`config.mk`:
```
export PLATFORM = ihp-sg13g2
export DESIGN_NAME = adat_frame_writer
export DESIGN_NICKNAME = d
export VERILOG_FILES = /design/src/rtl/adat_frame_writer.sv
export SDC_FILE = /design/constraint.sdc
export NUM_CORES = 1
export LEC_CHECK = 0
export ABC_AREA = 0
export BUFFER_PORTS_ARGS = -buffer_cell sg13g2_buf_2
export CAP_MARGIN = 20
export CORE_ASPECT_RATIO = 2
export CORE_MARGIN = 30
export CORE_UTILIZATION = 58
export CTS_BUF_LIST = sg13g2_buf_4 sg13g2_buf_8
export CTS_CLUSTER_SIZE = 5
export DETAILED_ROUTE_END_ITERATION = 10
export HOLD_SLACK_MARGIN = 0.06
export PLACE_DENSITY = 0.84
export SLEW_MARGIN = 20
export SYNTH_ARGS = -nofsm -noshare
export SYNTH_HDL_FRONTEND = slang
export SYNTH_SLANG_ARGS = --single-unit
export TNS_END_PERCENT = 20
```
`constraint.sdc`:
```
create_clock -name clk_i -period 1.5 [get_ports clk_i]
set_input_delay 0.15 -clock clk_i [delete_from_list [all_inputs] [get_ports clk_i]]
set_output_delay 0.15 -clock clk_i [all_outputs]
set_load 0.03 [all_outputs]
```
`src/rtl/adat_frame_writer.sv`:
```
// rtl/adat_frame_writer.sv - writes 8-channel 24-bit ADAT sample frames bit-serially into a circular frame RAM
//
// Purpose:
//   Accepts one 24-bit sample at a time, tracks its channel position within an
//   8-channel frame and writes it MSB-first into the frame slot W of a circular
//   bit-wide RAM, one bit per cycle. A frame slot is published through
//   last_good_frame_idx_o only once all 8 channels have been written. If slot W
//   is still being read when a new frame starts, the whole frame is discarded.
//
// Ports:
//   clk_i                 sole clock, rising edge
//   rst_i                 synchronous active-high reset
//   sample_i              24-bit audio sample, MSB = bit 23
//   sample_valid_i        sample_i is valid
//   sample_first_i        sample_i is channel 0 of a frame
//   sample_ready_o        block accepts a sample this cycle
//   reader_frame_i        frame slot the encoder is currently reading
//   ram_write_addr_o      {frame, channel[2:0], bit_idx[4:0]}
//   ram_write_data_o      RAM write bit
//   ram_write_en_o        RAM write strobe
//   last_good_frame_idx_o newest fully written frame slot
//   frame_dropped_o       one-cycle pulse, frame discarded because the buffer is full
//   sync_error_o          one-cycle pulse, channel framing error
//   overflow_count_o      saturating count of drop/sync pulses
//                         (only with ADAT_WRITER_OVERFLOW_CNT_EN defined)

module adat_frame_writer #(
  parameter int CIRC_BUF_BITS = 3
) (
  input  logic                       clk_i,
  input  logic                       rst_i,
  input  logic [23:0]                sample_i,
  input  logic                       sample_valid_i,
  input  logic                       sample_first_i,
  output logic                       sample_ready_o,
  input  logic [CIRC_BUF_BITS-1:0]   reader_frame_i,
  output logic [CIRC_BUF_BITS+7:0]   ram_write_addr_o,
  output logic                       ram_write_data_o,
  output logic                       ram_write_en_o,
  output logic [CIRC_BUF_BITS-1:0]   last_good_frame_idx_o,
  output logic                       frame_dropped_o,
`ifdef ADAT_WRITER_OVERFLOW_CNT_EN
  output logic [7:0]                 overflow_count_o,
`endif
  output logic                       sync_error_o
);

  typedef enum logic [1:0] {
    StIdle    = 2'd0,
    StShift   = 2'd1,
    StDiscard = 2'd2
  } state_e;

  state_e                     state_q, state_d;
  logic [2:0]                 ch_q, ch_d;
  logic [CIRC_BUF_BITS-1:0]   w_q, w_d;
  logic [CIRC_BUF_BITS-1:0]   lg_q, lg_d;
  logic [4:0]                 k_q, k_d;
  logic [23:0]                shreg_q, shreg_d;
  logic [CIRC_BUF_BITS+7:0]   addr_q, addr_d;
  logic                       data_q, data_d;
  logic                       we_q, we_d;
  logic                       drop_q, drop_d;
  logic                       sync_q, sync_d;
  logic                       discard_q, discard_d;

  always_comb begin
    state_d   = state_q;
    ch_d      = ch_q;
    w_d       = w_q;
    lg_d      = lg_q;
    k_d       = k_q;
    shreg_d   = shreg_q;
    addr_d    = addr_q;
    data_d    = data_q;
    we_d      = 1'b0;
    drop_d    = 1'b0;
    sync_d    = 1'b0;
    discard_d = discard_q;

    case (state_q)
      StIdle: begin
        if (sample_valid_i) begin
          if (sample_first_i) begin
            // A frame start always restarts channel 0 of slot W; any partial
            // frame is abandoned and the buffer-full check is redone here only.
            sync_d = (ch_q != 3'd0);
            if (w_q == reader_frame_i) begin
              discard_d = 1'b1;
              ch_d      = 3'd1;
              state_d   = StDiscard;
            end else begin
              discard_d = 1'b0;
              ch_d      = 3'd0;
              state_d   = StShift;
              we_d      = 1'b1;
              k_d       = 5'd0;
              addr_d    = {w_q, 3'd0, 5'd0};
              data_d    = sample_i[23];
              shreg_d   = {sample_i[22:0], 1'b0};
            end
          end else if (ch_q == 3'd0) begin
            // Stray sample where a frame start was expected: drop it.
            sync_d = 1'b1;
          end else if (discard_q) begin
            state_d = StDiscard;
            if (ch_q == 3'd7) begin
              drop_d    = 1'b1;
              discard_d = 1'b0;
              ch_d      = 3'd0;
            end else begin
              ch_d = ch_q + 3'd1;
            end
          end else begin
            state_d = StShift;
            we_d    = 1'b1;
            k_d     = 5'd0;
            addr_d  = {w_q, ch_q, 5'd0};
            data_d  = sample_i[23];
            shreg_d = {sample_i[22:0], 1'b0};
          end
        end
      end

      StShift: begin
        // k_q is the bit index currently presented on the RAM port.
        if (k_q == 5'd23) begin
          state_d = StIdle;
          if (ch_q == 3'd7) begin
            lg_d = w_q;
            w_d  = w_q + CIRC_BUF_BITS'(1);
            ch_d = 3'd0;
          end else begin
            ch_d = ch_q + 3'd1;
          end
        end else begin
          we_d    = 1'b1;
          k_d     = k_q + 5'd1;
          addr_d  = {w_q, ch_q, k_q + 5'd1};
          data_d  = shreg_q[23];
          shreg_d = {shreg_q[22:0], 1'b0};
        end
      end

      StDiscard: begin
        state_d = StIdle;
      end

      default: begin
        state_d = StIdle;
      end
    endcase
  end

`ifdef ADAT_WRITER_OVERFLOW_CNT_EN
  logic [7:0] ovf_q, ovf_d;
  logic [8:0] ovf_sum;

  always_comb begin
    ovf_sum = {1'b0, ovf_q} + 9'(drop_d) + 9'(sync_d);
    ovf_d   = (ovf_sum > 9'd255) ? 8'hFF : ovf_sum[7:0];
  end

  always_ff @(posedge clk_i) begin
    if (rst_i) begin
      ovf_q <= 8'd0;
    end else begin
      ovf_q <= ovf_d;
    end
  end

  assign overflow_count_o = ovf_q;
`endif

  always_ff @(posedge clk_i) begin
    if (rst_i) begin
      state_q   <= StIdle;
      ch_q      <= 3'd0;
      w_q       <= CIRC_BUF_BITS'(1);
      lg_q      <= '0;
      k_q       <= 5'd0;
      shreg_q   <= 24'd0;
      addr_q    <= '0;
      data_q    <= 1'b0;
      we_q      <= 1'b0;
      drop_q    <= 1'b0;
      sync_q    <= 1'b0;
      discard_q <= 1'b0;
    end else begin
      state_q   <= state_d;
      ch_q      <= ch_d;
      w_q       <= w_d;
      lg_q      <= lg_d;
      k_q       <= k_d;
      shreg_q   <= shreg_d;
      addr_q    <= addr_d;
      data_q    <= data_d;
      we_q      <= we_d;
      drop_q    <= drop_d;
      sync_q    <= sync_d;
      discard_q <= discard_d;
    end
  end

  assign sample_ready_o        = (state_q == StIdle);
  assign ram_write_addr_o      = addr_q;
  assign ram_write_data_o      = data_q;
  assign ram_write_en_o        = we_q;
  assign last_good_frame_idx_o = lg_q;
  assign frame_dropped_o       = drop_q;
  assign sync_error_o          = sync_q;

endmodule

```
`ihp-sg13g2_excerpts/config.mk`:
```
# Excerpt of ihp-sg13g2/config.mk
# The design's config.mk overrides what is set with ?=.
export DONT_USE_CELLS += \
sg13g2_lgcp_1 \
sg13g2_sighold \
sg13g2_slgcp_1 \
sg13g2_dfrbp_2
export MIN_ROUTING_LAYER    ?= Metal2
export MAX_ROUTING_LAYER    ?= Metal5
```
`ihp-sg13g2_excerpts/tech.lef`:
```
# Excerpt of ihp-sg13g2/lef/sg13g2_tech.lef
LAYER Metal1
  TYPE ROUTING ;
  DIRECTION HORIZONTAL ;
  PITCH 0.42 ;
  WIDTH 0.16 ;
END Metal1
LAYER Metal2
  TYPE ROUTING ;
  DIRECTION VERTICAL ;
  PITCH 0.48 ;
  WIDTH 0.20 ;
END Metal2
LAYER Metal3
  TYPE ROUTING ;
  DIRECTION HORIZONTAL ;
  PITCH 0.42 ;
  WIDTH 0.20 ;
END Metal3
LAYER Metal4
  TYPE ROUTING ;
  DIRECTION VERTICAL ;
  PITCH 0.48 ;
  WIDTH 0.20 ;
END Metal4
LAYER Metal5
  TYPE ROUTING ;
  DIRECTION HORIZONTAL ;
  PITCH 0.42 ;
  WIDTH 0.20 ;
END Metal5
# Excerpt of ihp-sg13g2/lef/sg13g2_stdcell.lef
SITE CoreSite
  CLASS CORE ;
  SIZE 0.48 BY 3.78 ;
END CoreSite
```
`ihp-sg13g2_excerpts/setRC.tcl`:
```
# Excerpt of ihp-sg13g2/setRC.tcl
# kohm/um and pF/um, for estimates until the routed wires are extracted.
set_layer_rc -layer Metal2 -resistance 2.53519E-03 -capacitance 1.69121E-04
set_layer_rc -layer Metal3 -resistance 1.54329E-03 -capacitance 1.82832E-04
set_layer_rc -layer Metal4 -resistance 6.31424E-04 -capacitance 1.66454E-04
set_layer_rc -layer Metal5 -resistance 6.84051E-04 -capacitance 8.57431E-05
set_wire_rc -signal -resistance 2.07259E-03 -capacitance 1.73072E-04
set_wire_rc -clock -resistance 2.48603E-03 -capacitance 1.44812E-04
```
`ihp-sg13g2_excerpts/cells.lib`:
```
/* Excerpt of the cell library that the flow read, with its values unchanged. Cells: for some kinds
   of gate, the type with the most total area after synthesis of the first run. Some cells of the
   worst setup path after layout of the first run are included. Some of that path's arcs have their
   delay table, with only the index points near the path's slews and loads. Further tables are
   examples, with their first few index points only. Everything else is left out. */
/* ihp-sg13g2/lib/sg13g2_stdcell_typ_1p20V_25C.lib */
library (sg13g2_stdcell_typ_1p20V_25C) {
  delay_model : table_lookup;
  capacitive_load_unit (1,pf);
  leakage_power_unit : "1pW";
  time_unit : "1ns";
  voltage_unit : "1V";
  nom_temperature : 25;
  nom_voltage : 1.2;
  operating_conditions (sg13g2_stdcell_typ_1p20V_25C) {
    process : 1;
    temperature : 25;
    voltage : 1.2;
  }
  power_lut_template (POWER_7x7ds1) {
    variable_1 : input_transition_time;
    variable_2 : total_output_net_capacitance;
  }
  lu_table_template (TIMING_DELAY_7x7ds1) {
    variable_1 : input_net_transition;
    variable_2 : total_output_net_capacitance;
  }
  power_lut_template (passive_POWER_7x1ds1) {
    variable_1 : input_transition_time;
  }
  cell (sg13g2_a221oi_1) {
    area : 14.5152;
    cell_leakage_power : 157.856;
    pin (Y) {
      direction : "output";
      function : "!((A1*A2)+(B1*B2)+C1)";
      max_capacitance : 0.3;
    }
    pin (A1) {
      direction : "input";
      capacitance : 0.00296655;
      rise_capacitance : 0.00294125;
      fall_capacitance : 0.00299185;
    }
    pin (A2) {
      direction : "input";
      capacitance : 0.00300247;
      rise_capacitance : 0.00305076;
      fall_capacitance : 0.00295419;
    }
    pin (B1) {
      direction : "input";
      capacitance : 0.00292453;
      rise_capacitance : 0.00291621;
      fall_capacitance : 0.00293285;
    }
    pin (B2) {
      direction : "input";
      capacitance : 0.00302059;
      rise_capacitance : 0.00308525;
      fall_capacitance : 0.00295594;
    }
    pin (C1) {
      direction : "input";
      capacitance : 0.0028559;
      rise_capacitance : 0.00293337;
      fall_capacitance : 0.00277843;
    }
  }
  cell (sg13g2_buf_1) {
    area : 7.2576;
    pin (X) {
      direction : "output";
      function : "A";
      max_capacitance : 0.3;
      timing () {
        related_pin : "A";
        timing_sense : positive_unate;
        timing_type : combinational;
        cell_rise (TIMING_DELAY_7x7ds1) {
          index_1 ("0.0186, 0.0966, 0.174");
          index_2 ("0.0234, 0.039");
          values ( \
            "0.115315, 0.158891", \
            "0.149228, 0.192875", \
            "0.170779, 0.214343" \
          );
        }
      }
    }
    pin (A) {
      direction : "input";
      capacitance : 0.00226339;
      rise_capacitance : 0.00229273;
      fall_capacitance : 0.00223405;
    }
  }
  cell (sg13g2_dfrbpq_1) {
    area : 48.9888;
    cell_leakage_power : 510.516;
    pin (Q) {
      direction : "output";
      function : "IQ";
      max_capacitance : 0.3;
      timing () {
        related_pin : "CLK";
        timing_sense : non_unate;
        timing_type : rising_edge;
        cell_rise (TIMING_DELAY_7x7ds1) {
          index_1 ("0.0186, 0.0966");
          index_2 ("0.001, 0.0234, 0.039");
          values ( \
            "0.156312, 0.221556, 0.264872", \
            "0.193883, 0.259702, 0.303134" \
          );
        }
      }
    }
    pin (CLK) {
      direction : "input";
      capacitance : 0.00276968;
      rise_capacitance : 0.00296935;
      fall_capacitance : 0.00253673;
      internal_power () {
        rise_power (passive_POWER_7x1ds1) {
          index_1 ("0.0186, 0.0966, 0.174");
          values ( \
            "0.0110468, 0.0106605, 0.0106869" \
          );
        }
      }
    }
    pin (D) {
      direction : "input";
      capacitance : 0.00141962;
      rise_capacitance : 0.00140953;
      fall_capacitance : 0.00142972;
    }
    pin (RESET_B) {
      direction : "input";
      capacitance : 0.00508666;
      rise_capacitance : 0.00509659;
      fall_capacitance : 0.00507838;
    }
    ff (IQ,IQN) {
      clear : "RESET_B'";
      clocked_on : "CLK";
      next_state : "D";
    }
  }
  cell (sg13g2_nand3_1) {
    area : 9.072;
    pin (Y) {
      direction : "output";
      function : "!(A*B*C)";
      max_capacitance : 0.3;
      timing () {
        related_pin : "C";
        timing_sense : negative_unate;
        timing_type : combinational;
        cell_fall (TIMING_DELAY_7x7ds1) {
          index_1 ("0.0966, 0.174");
          index_2 ("0.001, 0.0234, 0.039");
          values ( \
            "0.0828929, 0.223763, 0.317191", \
            "0.099889, 0.250183, 0.344842" \
          );
        }
      }
    }
    pin (A) {
      direction : "input";
      capacitance : 0.00287977;
      rise_capacitance : 0.00291574;
      fall_capacitance : 0.0028438;
    }
    pin (B) {
      direction : "input";
      capacitance : 0.00300949;
      rise_capacitance : 0.00311491;
      fall_capacitance : 0.00290407;
    }
    pin (C) {
      direction : "input";
      capacitance : 0.00297917;
      rise_capacitance : 0.00310025;
      fall_capacitance : 0.00285809;
    }
  }
  cell (sg13g2_nor3_1) {
    area : 9.072;
    cell_leakage_power : 95.0841;
    pin (Y) {
      direction : "output";
      function : "!(A+B+C)";
      max_capacitance : 0.3;
      timing () {
        related_pin : "C";
        timing_sense : negative_unate;
        timing_type : combinational;
        cell_rise (TIMING_DELAY_7x7ds1) {
          index_1 ("0.0186, 0.0966");
          index_2 ("0.001, 0.0234");
          values ( \
            "0.05497, 0.255903", \
            "0.079928, 0.28532" \
          );
        }
      }
      internal_power () {
        related_pin : "C";
        rise_power (POWER_7x7ds1) {
          index_1 ("0.0186, 0.0966, 0.174");
          index_2 ("0.001, 0.0234");
          values ( \
            "0.00333837, 0.00370559", \
            "0.00318666, 0.00346449", \
            "0.00331901, 0.00340182" \
          );
        }
      }
    }
    pin (A) {
      direction : "input";
      capacitance : 0.00301098;
      rise_capacitance : 0.00297013;
      fall_capacitance : 0.00305182;
    }
    pin (B) {
      direction : "input";
      capacitance : 0.00302226;
      rise_capacitance : 0.00301265;
      fall_capacitance : 0.00303188;
    }
    pin (C) {
      direction : "input";
      capacitance : 0.00289876;
      rise_capacitance : 0.00297618;
      fall_capacitance : 0.00282134;
    }
  }
}
```
# Use of the excerpt's cells after synthesis of the first run
# synth_cells_by_type
lib_cell,count,area_um2
dfrbpq_1,50,2449.4
nor3_1,50,453.6
a221oi_1,24,348.4
nand3_1,16,145.2
buf_1,17,123.4
types not in the excerpt (23),146,1411.6
all cells,303,4931.5

# Cell delays on the worst setup path of the routed design of the first run
# Extracted parasitics: loads include the wires, and delays are computed at the effective capacitance, not at the whole load.
# layout_launch
path_kind,reg-to-reg
launch_clock_arrival_ns,0.2328
# layout_arcs
lib_cell,arc,edges,input_wire_delay_ns,input_slew_ns,load_pF,cell_delay_ns
dfrbpq_1,CLK -> Q,rise -> rise,0.0000,0.0486,0.0252,0.2412
nand3_1,C -> Y,rise -> fall,0.0003,0.1083,0.0225,0.2218
o21ai_1,A1 -> Y,fall -> rise,0.0002,0.2102,0.0066,0.1636
buf_1,A -> X,rise -> rise,0.0000,0.1184,0.0298,0.1728
buf_1,A -> X,rise -> rise,0.0005,0.1275,0.0330,0.1842
a221oi_1,B2 -> Y,rise -> fall,0.0005,0.1402,0.0032,0.1024
nor3_1,C -> Y,fall -> rise,0.0000,0.0758,0.0071,0.1287
# layout_capture
t_arrival_ns,1.4492
required_time_ns,1.5884
slack_ns,0.1392

==> results of run 1 <==
-- registers in the layout, indices dropped and copies added, names as in the netlist --
signal,count
frame_dropped_o,1
last_good_frame_idx_o,3
ram_write_data_o,1
ram_write_addr_o,7
sync_error_o,1
state_q,2
k_q,4
shreg_q,23
ch_q,3
ram_write_en_o,1
w_q,3
discard_q,1
-- layout by cell type (no fill, tap or decap) --
master,netlist,routed
tiehi,1,50
xnor2_1,4,4
a21oi_1,15,15
dfrbpq_1,50,50
nand2_1,17,17
or2_1,1,1
buf_1,17,42
nand3b_1,1,1
nand2b_1,7,7
nor4_2,1,1
or4_1,3,3
inv_1,4,10
nor2_1,15,15
or3_1,2,2
nor4_1,2,2
nor3_1,50,50
and3_1,2,2
xor2_1,2,2
and2_1,27,27
buf_4,3,9
buf_8,2,1
o21ai_1,11,11
nand3_1,16,16
nor2b_1,8,8
a21o_1,2,2
a221oi_1,24,24
buf_2,2,54
nand4_1,14,14
-- final cells by class --
cell class / count / area [um^2] / area share (%)
flip-flops and latches: 50 / 2450 / 40.6
multi-input cells: 224 / 2220 / 36.8
repair buffers: 97 / 818 / 13.6
tie cells: 50 / 363 / 6.01
clock buffers: 9 / 131 / 2.16
clock inverters: 6 / 32.7 / 0.541
inverters: 4 / 21.8 / 0.361
-- report_power, final --
part           total (uW)  internal (uW)  switching (uW)
logic                 371            151             219
clock network         531            233             297
registers            1950           1910            35.9
total                2850           2300             553
-- per-layer routing --
metal,vias to the layer above,part of all wire (%)
Metal1,1372,-
Metal2,1182,56
Metal3,124,37
Metal4,5,6.2
Metal5,-,0.45
-- cell families after synthesis --
group,after synthesis,synth area share [%]
compound gates,52,12.4
xor+xnor,6,1.77
buf+inv,28,5.15
flops,50,49.7
other cells,1,0.147
simple gates,166,30.9
-- metrics by stage --
stage	worst slack [ps]	area [um^2]	total power, uW	instances	hold WS (ps)
after CTS	153	6040	2870	440	90.5
after floorplan	297	5290	2210	352	259
after global placement	225	5870	2330	425	291
after global routing	1.40	6040	2960	440	97.6
final	139	6040	2850	440	102
after detailed placement	178	5870	2340	425	297
-- critical path, delay by kind of cell, from the launching register on --
kind	cells	cell delay, ps
DFF	1	240
buffers and inverters	2	350
and+or+nand+nor	2	350
AOI/OAI and AO/OA	2	260
-- final timing paths --
kind	startpoint	endpoint	cells after the start
worst min-delay path	sample_i[0]	shreg_q[1]$_SDFFE_PP0P_	3
worst max register to register	k_q[2]$_SDFFE_PP0P_	shreg_q[15]$_SDFFE_PP0P_	6
worst max-delay path	k_q[2]$_SDFFE_PP0P_	shreg_q[15]$_SDFFE_PP0P_	6
worst min register to register	last_good_frame_idx_o[1]$_SDFFE_PP0P_	last_good_frame_idx_o[1]$_SDFFE_PP0P_	2
==> reports/metrics.csv, run 1 <==
stage;metric;value;unit
run;drv_cap;0;
global_route;grt_pass1_vias;2540;
worst_setup_path;crit_top_cell;buf_1;
cts;postCtsSetupRepairBufs;0;
routing;antenna_left;0;
power_and_ir_drop;p_per_area;472;mW/mm^2
cts;cts_sinks;50;
placed_design;globalplace.congestion;0.518;
timing;setup_viol;0;
worst_setup_path;r2r_slack;140;ps
cells_and_area;antenna_cells;0;
timing;drv_fanout;0;
worst_setup_path;cpMaxStageDelayCell;dfrbpq_1;
synth;yosysTopAreaCellShare;49.7;%
power_and_ir_drop;p_leak;0.166;uW
cells_and_area;layout-drive-gt1-share;14.8;%
routing;viasPerCell;6.10;
routing;metal3_wirelength;3970;um
cts;root_buffer;buf_4;
synth;ys_warn_count;1;
global_route;grt.total_usage;6.29;%
synth;synthTopCellsByArea;dfrbpq_1 50%, nor3_1 9.2%, a221oi_1 7.1%;
global_route;top_usage_layer;Metal2;
worst_setup_path;critPathCaptureType;register;
worst_setup_path;critical_path.max_fanout;7;
power_and_ir_drop;irDropWorstVdd;0.00690;V
timing;slew_headroom;90.7;%
routing;vias;2683;
placed_design;port_buffers;49;
worst_setup_path;cp.required;1590;ps
routing;wl_metal2;6020;um
placed_design;dp_hpwl;8740;um
global_route;metal2_usage;18.2;%
die;die_h;190;um
timing;hold_viol;0;
cells_and_area;area_delta_synth_final;22.4;%
cells_and_area;final_core_util;72.5;%
routing;wl_metal4;667;um
worst_setup_path;arrival;1450;ps
min_path;min_path_type;primary input to register;
timing;clock_skew;4.06;ps
die;nWellTaps;0;
worst_setup_path;crit_chain;nand3_1, o21ai_1, buf_1, buf_1, a221oi_1, nor3_1;
cells_and_area;fillers;425;
cts;insertion_delay;230;ps
global_route;grt_use_metal4;0;%
cts;hold_buffers;0;
die;rows;34;
global_route;grt_max_degree;9;
timing;tightest_slew;234;ps
die;start_util;59.2;%
timing;fin_setup_tns;0;ps
synth;yosys.area.top_type;dfrbpq_1;
synth;ys_seq_area_share;49.7;%
cts;cts_buffers;9;
run_status;status;complete, no violations;
synth;syn_area;0.00493;mm^2
cells_and_area;layout.nets;467;
global_route;grt_overflow;0;
worst_setup_path;slowest_delay;240;ps
routing;finalWirelength;10700;um
synth;ys_types;28;
timing;period_share;90.7;%
timing;slew_violations;0;
cts;cts_tree;done;
synth;syn_inst;303;
routing;drc_errors;0;
routing;drt_pass1_iterations;4;
global_route;use_metal3;8.23;%
synth;syn_area_per_cell;16.3;um^2
timing;rsz0062_at_grt;no;
synth;ys.flop_type;dfrbpq_1;
die;die_w;125;um
synth;synth_common_cells;50 x dfrbpq_1, 50 x nor3_1, 27 x and2_1, 24 x a221oi_1;
die;core_area;0.00833;mm^2
die;die_area;0.0238;mm^2
cts;clkTransAtPathRegs;50;ps
cts;htreeDepth;3;
cts;cts_resized;0;
global_route;grt_pass1_wl;16700;um
timing;finalCriticalPeriod;1360;ps
die;pin_count;50;
cts;clk_path_buf_depth;2;
routing;wire_per_inst;24.3;um
worst_setup_path;crit_type;register to register;
worst_setup_path;crit_path_start_kind;register;
timing;fmax;735;MHz
synth;ys_seq_elements;50;
global_route;antenna_found_initial;0;
routing;first_iter_violations;216;
No activity file was read; power rests on OpenSTA's default activity.
==> run 2, diff against run 1 <==
--- a/config.mk
+++ b/config.mk
@@ -8,7 +8,7 @@
 export ABC_AREA = 0
 export BUFFER_PORTS_ARGS = -buffer_cell sg13g2_buf_2
 export CAP_MARGIN = 20
-export CORE_ASPECT_RATIO = 2
+export CORE_ASPECT_RATIO = 0.75
 export CORE_MARGIN = 30
 export CORE_UTILIZATION = 58
 export CTS_BUF_LIST = sg13g2_buf_4 sg13g2_buf_8
==> run 2 against run 1 <==
Against the previous run:
- critical path depth is 1 higher
- clock skew grew 4.4 ps
- setup slack lost 20 ps
- die area decreased by 2.3%
- global-route usage shrank 0.18 points
- utilization fell by 1.5 points
- total power down 0.13%
- sequential power about the same
- critical endpoint is now shreg_q[6]$_SDFFE_PP0P_
- largest cell class unchanged
==> reports/metrics.csv, run 2 (synthesized netlist as in run 1, its figures left out) <==
stage;metric;value;unit;change
run_status;status;complete, no violations;;unchanged
worst_setup_path;ff2ff_path_depth;7;;was 6
worst_setup_path;critical_path.startpoint;ch_q[1]$_SDFFE_PP0P_;;was k_q[2]$_SDFFE_PP0P_
worst_setup_path;r2r-start;ch_q[1]$_SDFFE_PP0P_;;was k_q[2]$_SDFFE_PP0P_
timing;fmax;724;MHz;was 735 MHz
cts;cts_buffers;9;;unchanged
placed_design;globalplace.congestion;0.510;;was 0.518
run;drv_cap;0;;unchanged
worst_setup_path;cp.required;1590;ps;about the same
die;die_h;140;um;was 190 um
power_and_ir_drop;p_per_area;476;mW/mm^2;was 472 mW/mm^2
min_path;min_path_type;primary input to register;;unchanged
global_route;grt_max_degree;9;;unchanged
global_route;grt_pass1_wl;16400;um;was 16700 um
placed_design;port_buffers;49;;unchanged
timing;clock_skew;8.48;ps;was 4.06 ps
worst_setup_path;endpoint;shreg_q[6]$_SDFFE_PP0P_;;was shreg_q[15]$_SDFFE_PP0P_
worst_setup_path;cpMaxStageDelayCell;dfrbpq_1;;unchanged
die;die_area;0.0233;mm^2;was 0.0238 mm^2
timing;slew_headroom;88.3;%;was 90.7%
cells_and_area;largest_register_ff_count;23;;unchanged
cells_and_area;final_common_cell;buf_2;;unchanged
cts;root_buffer;buf_4;;unchanged
die;rows;21;;was 34
routing;vias;2593;;was 2683
timing;fin_ws;119;ps;was 139 ps
timing;slew_violations;0;;unchanged
cells_and_area;final-seq-area;0.00245;mm^2;unchanged
cells_and_area;layout.nets;460;;was 467
timing;finalCriticalPeriod;1380;ps;was 1360 ps
cts;cts_tree;done;;unchanged
die;core_area;0.00842;mm^2;was 0.00833 mm^2
global_route;antenna_found_initial;0;;unchanged
worst_setup_path;crit_top_cell;nor3_1;;was buf_1
worst_setup_path;crit_path_start_kind;register;;unchanged
routing;finalWirelength;10500;um;was 10700 um
cts;htreeDepth;3;;unchanged
routing;metal3_wirelength;4870;um;was 3970 um
worst_setup_path;arrival;1470;ps;was 1450 ps
power_and_ir_drop;p_leak;0.181;uW;was 0.166 uW
die;nWellTaps;0;;unchanged
global_route;grt.total_usage;6.11;%;was 6.29%
routing;wire_per_inst;24.3;um;about the same
die;pin_count;50;;unchanged
die;start_util;58.6;%;was 59.2%
cells_and_area;antenna_cells;0;;unchanged
global_route;grt_pass1_vias;2620;;was 2540
cts;insertion_delay;240;ps;was 230 ps
timing;period_share;92.0;%;was 90.7%
routing;drt_pass1_iterations;4;;unchanged
placed_design;post-place-ws;57.8;ps;was 178 ps
routing;antenna_left;0;;unchanged
routing;wl_metal4;270;um;was 667 um
cells_and_area;most-common-layout-cells;57 x buf_2, 50 x nor3_1, 50 x dfrbpq_1, 50 x tiehi, 33 x buf_1;;was 54 x buf_2, 50 x nor3_1, 50 x dfrbpq_1, 50 x tiehi, 42 x buf_1
worst_setup_path;critPathCaptureType;register;;unchanged
worst_setup_path;crit_chain;nor3_1, o21ai_1, buf_1, and3_1, buf_1, nor3_1, nor3_1;;was nand3_1, o21ai_1, buf_1, buf_1, a221oi_1, nor3_1
routing;first_iter_violations;203;;was 216
cts;clk_path_buf_depth;2;;unchanged
timing;drv_fanout;0;;unchanged
routing;wl_metal2;5370;um;was 6020 um
worst_setup_path;r2r_slack;120;ps;was 140 ps
timing;hold_viol;0;;unchanged
cells_and_area;layout-drive-gt1-share;15.5;%;was 14.8%
worst_setup_path;crit_type;register to register;;unchanged
worst_setup_path;critical_path.max_fanout;8;;was 7
worst_setup_path;crit_buf_inv;2;;unchanged
worst_setup_path;path_depth;7;;was 6
worst_setup_path;slowest_delay;250;ps;was 240 ps
power_and_ir_drop;irDropWorstVdd;0.00377;V;was 0.00690 V
cells_and_area;fillers;411;;was 425
placed_design;dp_hpwl;8430;um;was 8740 um
timing;tightest_slew;294;ps;was 234 ps
worst_setup_path;crit_family;simple AND/OR/NAND/NOR gates;;unchanged
cells_and_area;largest-register;shreg_q;;unchanged
worst_setup_path;r2r_end;shreg_q[6]$_SDFFE_PP0P_;;was shreg_q[15]$_SDFFE_PP0P_
cells_and_area;final_core_util;71.0;%;was 72.5%
global_route;grt_overflow;0;;unchanged
cells_and_area;area_delta_synth_final;21.2;%;was 22.4%
cells_and_area;multi_input_comb_area;0.00222;mm^2;unchanged
cts;clkTransAtPathRegs;50;ps;about the same
timing;timing.hold.ws;84.7;ps;was 102 ps
cts;cts_sinks;50;;unchanged
die;die_w;166;um;was 125 um
timing;rsz0062_at_grt;yes;;was no
routing;drc_errors;0;;unchanged
routing;viasPerCell;5.99;;was 6.10
timing;setup_viol;0;;unchanged
run 2: cell types whose count changed in the layout (fill, tap and decap cells not counted), sizes merged:
cell / change
buf: -7
run 2: how the worst min path moves through the flow:
stage / slack [ps] / from / cells past startpoint / endpoint
floorplan: 260 / sample_i[0] / 2 / shreg_q[1]$_SDFFE_PP0P_
global placement: 300 / ram_write_addr_o[6]$_SDFFE_PP0P_ / 2 / ram_write_addr_o[6]$_SDFFE_PP0P_
detailed placement: 300 / ram_write_addr_o[7]$_SDFFE_PP0P_ / 2 / ram_write_addr_o[7]$_SDFFE_PP0P_
CTS: 70 / sample_i[0] / 3 / shreg_q[1]$_SDFFE_PP0P_
global route: 80 / sample_i[0] / 3 / shreg_q[1]$_SDFFE_PP0P_
finish: 80 / sample_i[0] / 3 / shreg_q[1]$_SDFFE_PP0P_
run 2: area by class of cell:
type	count	share of cell area (%)
multi-input combinational	224	37.2
inverter	4	0.364
clock inverter	6	0.547
sequential	50	41.0
tie	50	6.07
clock buffer	9	2.19
timing repair buffer	90	12.7
run 2: worst register-to-register path: stages, from the launching register on:
cell and delay, ps:
dfrbpq_1 250, nor3_1 90, o21ai_1 140, buf_1 120, and3_1 220, buf_1 200, nor3_1 80, nor3_1 130
run 2: timing repair:
item                                    CTS  global route
resized for setup                         0             3
setup buffers                             0             1
hold buffers                              0             0
endpoints found under the setup margin    0            10
run 2: metal layers:
metal / part of all wire [%] / vias up / GRT usage [%]
Metal1: - / 1357 / -
Metal2: 51 / 1173 / 14.7
Metal3: 46 / 61 / 10.3
Metal4: 2.6 / 2 / 0
Metal5: 0.12 / - / 0
run 2: stage by stage:
stage | std cells | setup TNS (ps) | total power (uW) | area (um^2)
final | 433 | 0 | 2850 | 5970
after global routing | 433 | -43.0 | 2940 | 5970
after CTS | 432 | 0 | 2850 | 5960
after detailed placement | 417 | 0 | 2330 | 5800
after global placement | 417 | 0 | 2320 | 5800
after floorplan | 352 | 0 | 2210 | 5290
run 2: power by group:
group / switching [uW] / total (uW) / internal, uW
logic: 223 / 369 / 146
clock network: 294 / 527 / 233
registers: 36.5 / 1950 / 1910
total: 554 / 2850 / 2290
==> run 3, diff against run 2 <==
--- a/config.mk
+++ b/config.mk
@@ -10,12 +10,11 @@
 export CAP_MARGIN = 20
 export CORE_ASPECT_RATIO = 0.75
 export CORE_MARGIN = 30
-export CORE_UTILIZATION = 58
+export CORE_UTILIZATION = 30
 export CTS_BUF_LIST = sg13g2_buf_4 sg13g2_buf_8
-export CTS_CLUSTER_SIZE = 5
+export CTS_CLUSTER_SIZE = 8
 export DETAILED_ROUTE_END_ITERATION = 10
 export HOLD_SLACK_MARGIN = 0.06
-export PLACE_DENSITY = 0.84
 export SLEW_MARGIN = 20
 export SYNTH_ARGS = -nofsm -noshare
 export SYNTH_HDL_FRONTEND = slang
==> run 3 against run 2 <==
Against the previous run:
- sequential power hardly changed
- non-clock buffer count shrank 1
- global-route usage decreased by 1.9 points
- register-to-register slack about the same
- maximum frequency grew 0.52%
- die area rose by 53%
- utilization decreased by 33 points
- clock skew is 6.2 ps lower
- critical path depth is 1 lower
==> reports/metrics.csv, run 3 (synthesized netlist as in run 1, its figures left out) <==
stage;metric;value;unit;change
global_route;grt_pass1_wl;17000;um;was 16400 um
timing;rsz0062_at_grt;no;;was yes
die;die_h;171;um;was 140 um
cts;postCtsSetupRepairBufs;0;;unchanged
worst_setup_path;path_depth;6;;was 7
timing;slew_headroom;86.0;%;was 88.3%
power_and_ir_drop;p_leak;0.652;uW;was 0.181 uW
power_and_ir_drop;p_per_area;514;mW/mm^2;was 476 mW/mm^2
cells_and_area;antenna_cells;0;;unchanged
timing;tightest_slew;351;ps;was 294 ps
die;pin_count;50;;unchanged
worst_setup_path;cpMaxStageDelayCell;o21ai_1;;was dfrbpq_1
timing;drv_fanout;0;;unchanged
min_path;min_path_type;primary input to register;;unchanged
cells_and_area;layout-drive-gt1-share;15.5;%;about the same
run;drv_cap;0;;unchanged
cells_and_area;final_common_cell;buf_2;;unchanged
cells_and_area;final-seq-area;0.00245;mm^2;unchanged
timing;setup_viol;0;;unchanged
worst_setup_path;crit_chain;nand3_1, o21ai_1, buf_8, buf_1, a221oi_1, nor3_1;;was nor3_1, o21ai_1, buf_1, and3_1, buf_1, nor3_1, nor3_1
cts;cts_sinks;50;;unchanged
placed_design;port_buffers;49;;unchanged
die;die_w;208;um;was 166 um
cells_and_area;multi_input_comb_area;0.00223;mm^2;was 0.00222 mm^2
worst_setup_path;r2r_slack;130;ps;was 120 ps
power_and_ir_drop;irDropWorstVdd;0.00585;V;was 0.00377 V
timing;period_share;91.6;%;was 92.0%
cells_and_area;most-common-layout-cells;55 x buf_2, 50 x dfrbpq_1, 50 x tiehi;;was 57 x buf_2, 50 x nor3_1, 50 x dfrbpq_1, 50 x tiehi, 33 x buf_1
timing;fin_ws;126;ps;was 119 ps
global_route;grt_max_degree;9;;unchanged
worst_setup_path;critPathCaptureType;register;;unchanged
cells_and_area;largest-register;shreg_q;;unchanged
global_route;antenna_found_initial;0;;unchanged
routing;drc_errors;0;;unchanged
worst_setup_path;slowest_delay;280;ps;was 250 ps
die;nWellTaps;0;;unchanged
cts;insertion_delay;180;ps;was 240 ps
worst_setup_path;arrival;1410;ps;was 1470 ps
global_route;grt.total_usage;4.23;%;was 6.11%
cts;clkTransAtPathRegs;30;ps;was 50 ps
worst_setup_path;ff2ff_path_depth;6;;was 7
cts;htreeDepth;3;;unchanged
routing;wire_per_inst;25.3;um;was 24.3 um
die;start_util;30.5;%;was 58.6%
worst_setup_path;crit_path_start_kind;register;;unchanged
cts;cts_tree;done;;unchanged
cts;clk_path_buf_depth;2;;unchanged
cells_and_area;largest_register_ff_count;23;;unchanged
worst_setup_path;crit_type;register to register;;unchanged
cells_and_area;layout.nets;459;;was 460
cells_and_area;fillers;1047;;was 411
timing;fmax;728;MHz;was 724 MHz
routing;vias;2556;;was 2593
min_path;min_path_cells;3;;unchanged
cts;cts_buffers;9;;unchanged
routing;viasPerCell;5.92;;was 5.99
worst_setup_path;crit_family;compound AO/OA/AOI/OAI gates;;was simple AND/OR/NAND/NOR gates
timing;hold_viol;0;;unchanged
die;rows;29;;was 21
worst_setup_path;crit_buf_inv;2;;unchanged
die;die_area;0.0356;mm^2;was 0.0233 mm^2
routing;first_iter_violations;123;;was 203
cts;root_buffer;buf_8;;was buf_4
routing;antenna_left;0;;unchanged
cells_and_area;area_delta_synth_final;23.1;%;was 21.2%
timing;clock_skew;2.31;ps;was 8.48 ps
die;core_area;0.0162;mm^2;was 0.00842 mm^2
run_status;status;complete, no violations;;unchanged
routing;drt_pass1_iterations;4;;unchanged
timing;finalCriticalPeriod;1370;ps;was 1380 ps
timing;slew_violations;0;;unchanged
global_route;grt_pass1_vias;2656;;was 2620
placed_design;post-place-ws;129;ps;was 57.8 ps
worst_setup_path;cp.required;1530;ps;was 1590 ps
global_route;grt_overflow;0;;unchanged
routing;finalWirelength;10900;um;was 10500 um
worst_setup_path;critical_path.max_fanout;7;;was 8
timing;fin_setup_tns;0;ps;unchanged
placed_design;globalplace.congestion;0.493;;was 0.510
placed_design;dp_hpwl;8700;um;was 8430 um
==> run 3: changes by cell type in the layout (fill, tap and decap cells not counted), sizes merged <==
cell  previous run  this run
buf             99        98
==> run 3: power by group <==
| part | total [uW] | internal [uW] | switching, uW |
|---|---|---|---|
| clock | 796 | 454 | 342 |
| sequential | 1960 | 1920 | 35.0 |
| combinational | 371 | 149 | 222 |
| total | 3120 | 2520 | 599 |
==> run 3: worst reg2reg max path: cells and delay by family, from the launching register on <==
family / cells / stage delay, ps
AOI/OAI and AO/OA: 2 / 380
buffers and inverters: 2 / 290
DFF: 1 / 230
and+or+nand+nor: 2 / 320
==> run 3: final cells by class <==
class                      count  area share, %
clock buffer                   9           3.50
sequential                    50           40.4
multi-input combinational    224           36.7
inverter                       4          0.359
tie                           50           5.98
timing repair buffer          89           12.6
clock inverter                 6          0.538
==> run 3: path summary, 6_finish.rpt <==
kind                                     from                          endpoint
max                       k_q[2]$_SDFFE_PP0P_          shreg_q[18]$_SDFFE_PP0P_
min reg2reg  ram_write_addr_o[7]$_SDFFE_PP0P_  ram_write_addr_o[7]$_SDFFE_PP0P_
max reg2reg               k_q[2]$_SDFFE_PP0P_          shreg_q[18]$_SDFFE_PP0P_
min                               sample_i[0]           shreg_q[1]$_SDFFE_PP0P_
==> run 3: metal layers <==
layer,GRT usage (%),up-vias,wire [um]
Metal5,0,-,0
Metal4,0,0,255
Metal3,7.25,53,5230
Metal2,9.95,1147,5450
Metal1,-,1356,-
==> run 3: repair_timing <==
action                     CTS  global route
gates resized for setup      0             1
setup endpoints to repair    0             1
hold buffers                 0             0
==> run 3: metrics by stage <==
step	power [uW]	cells	utilization (%)	hold WS, ps	instance area, um^2
final	3120	432	37.6	167	6070
after global routing	3240	432	37.6	168	6070
after CTS	3140	432	37.5	157	6060
after detailed placement	2340	417	36.0	303	5820
after global placement	2330	417	36.0	299	5820
after floorplan	2210	352	-	259	5290
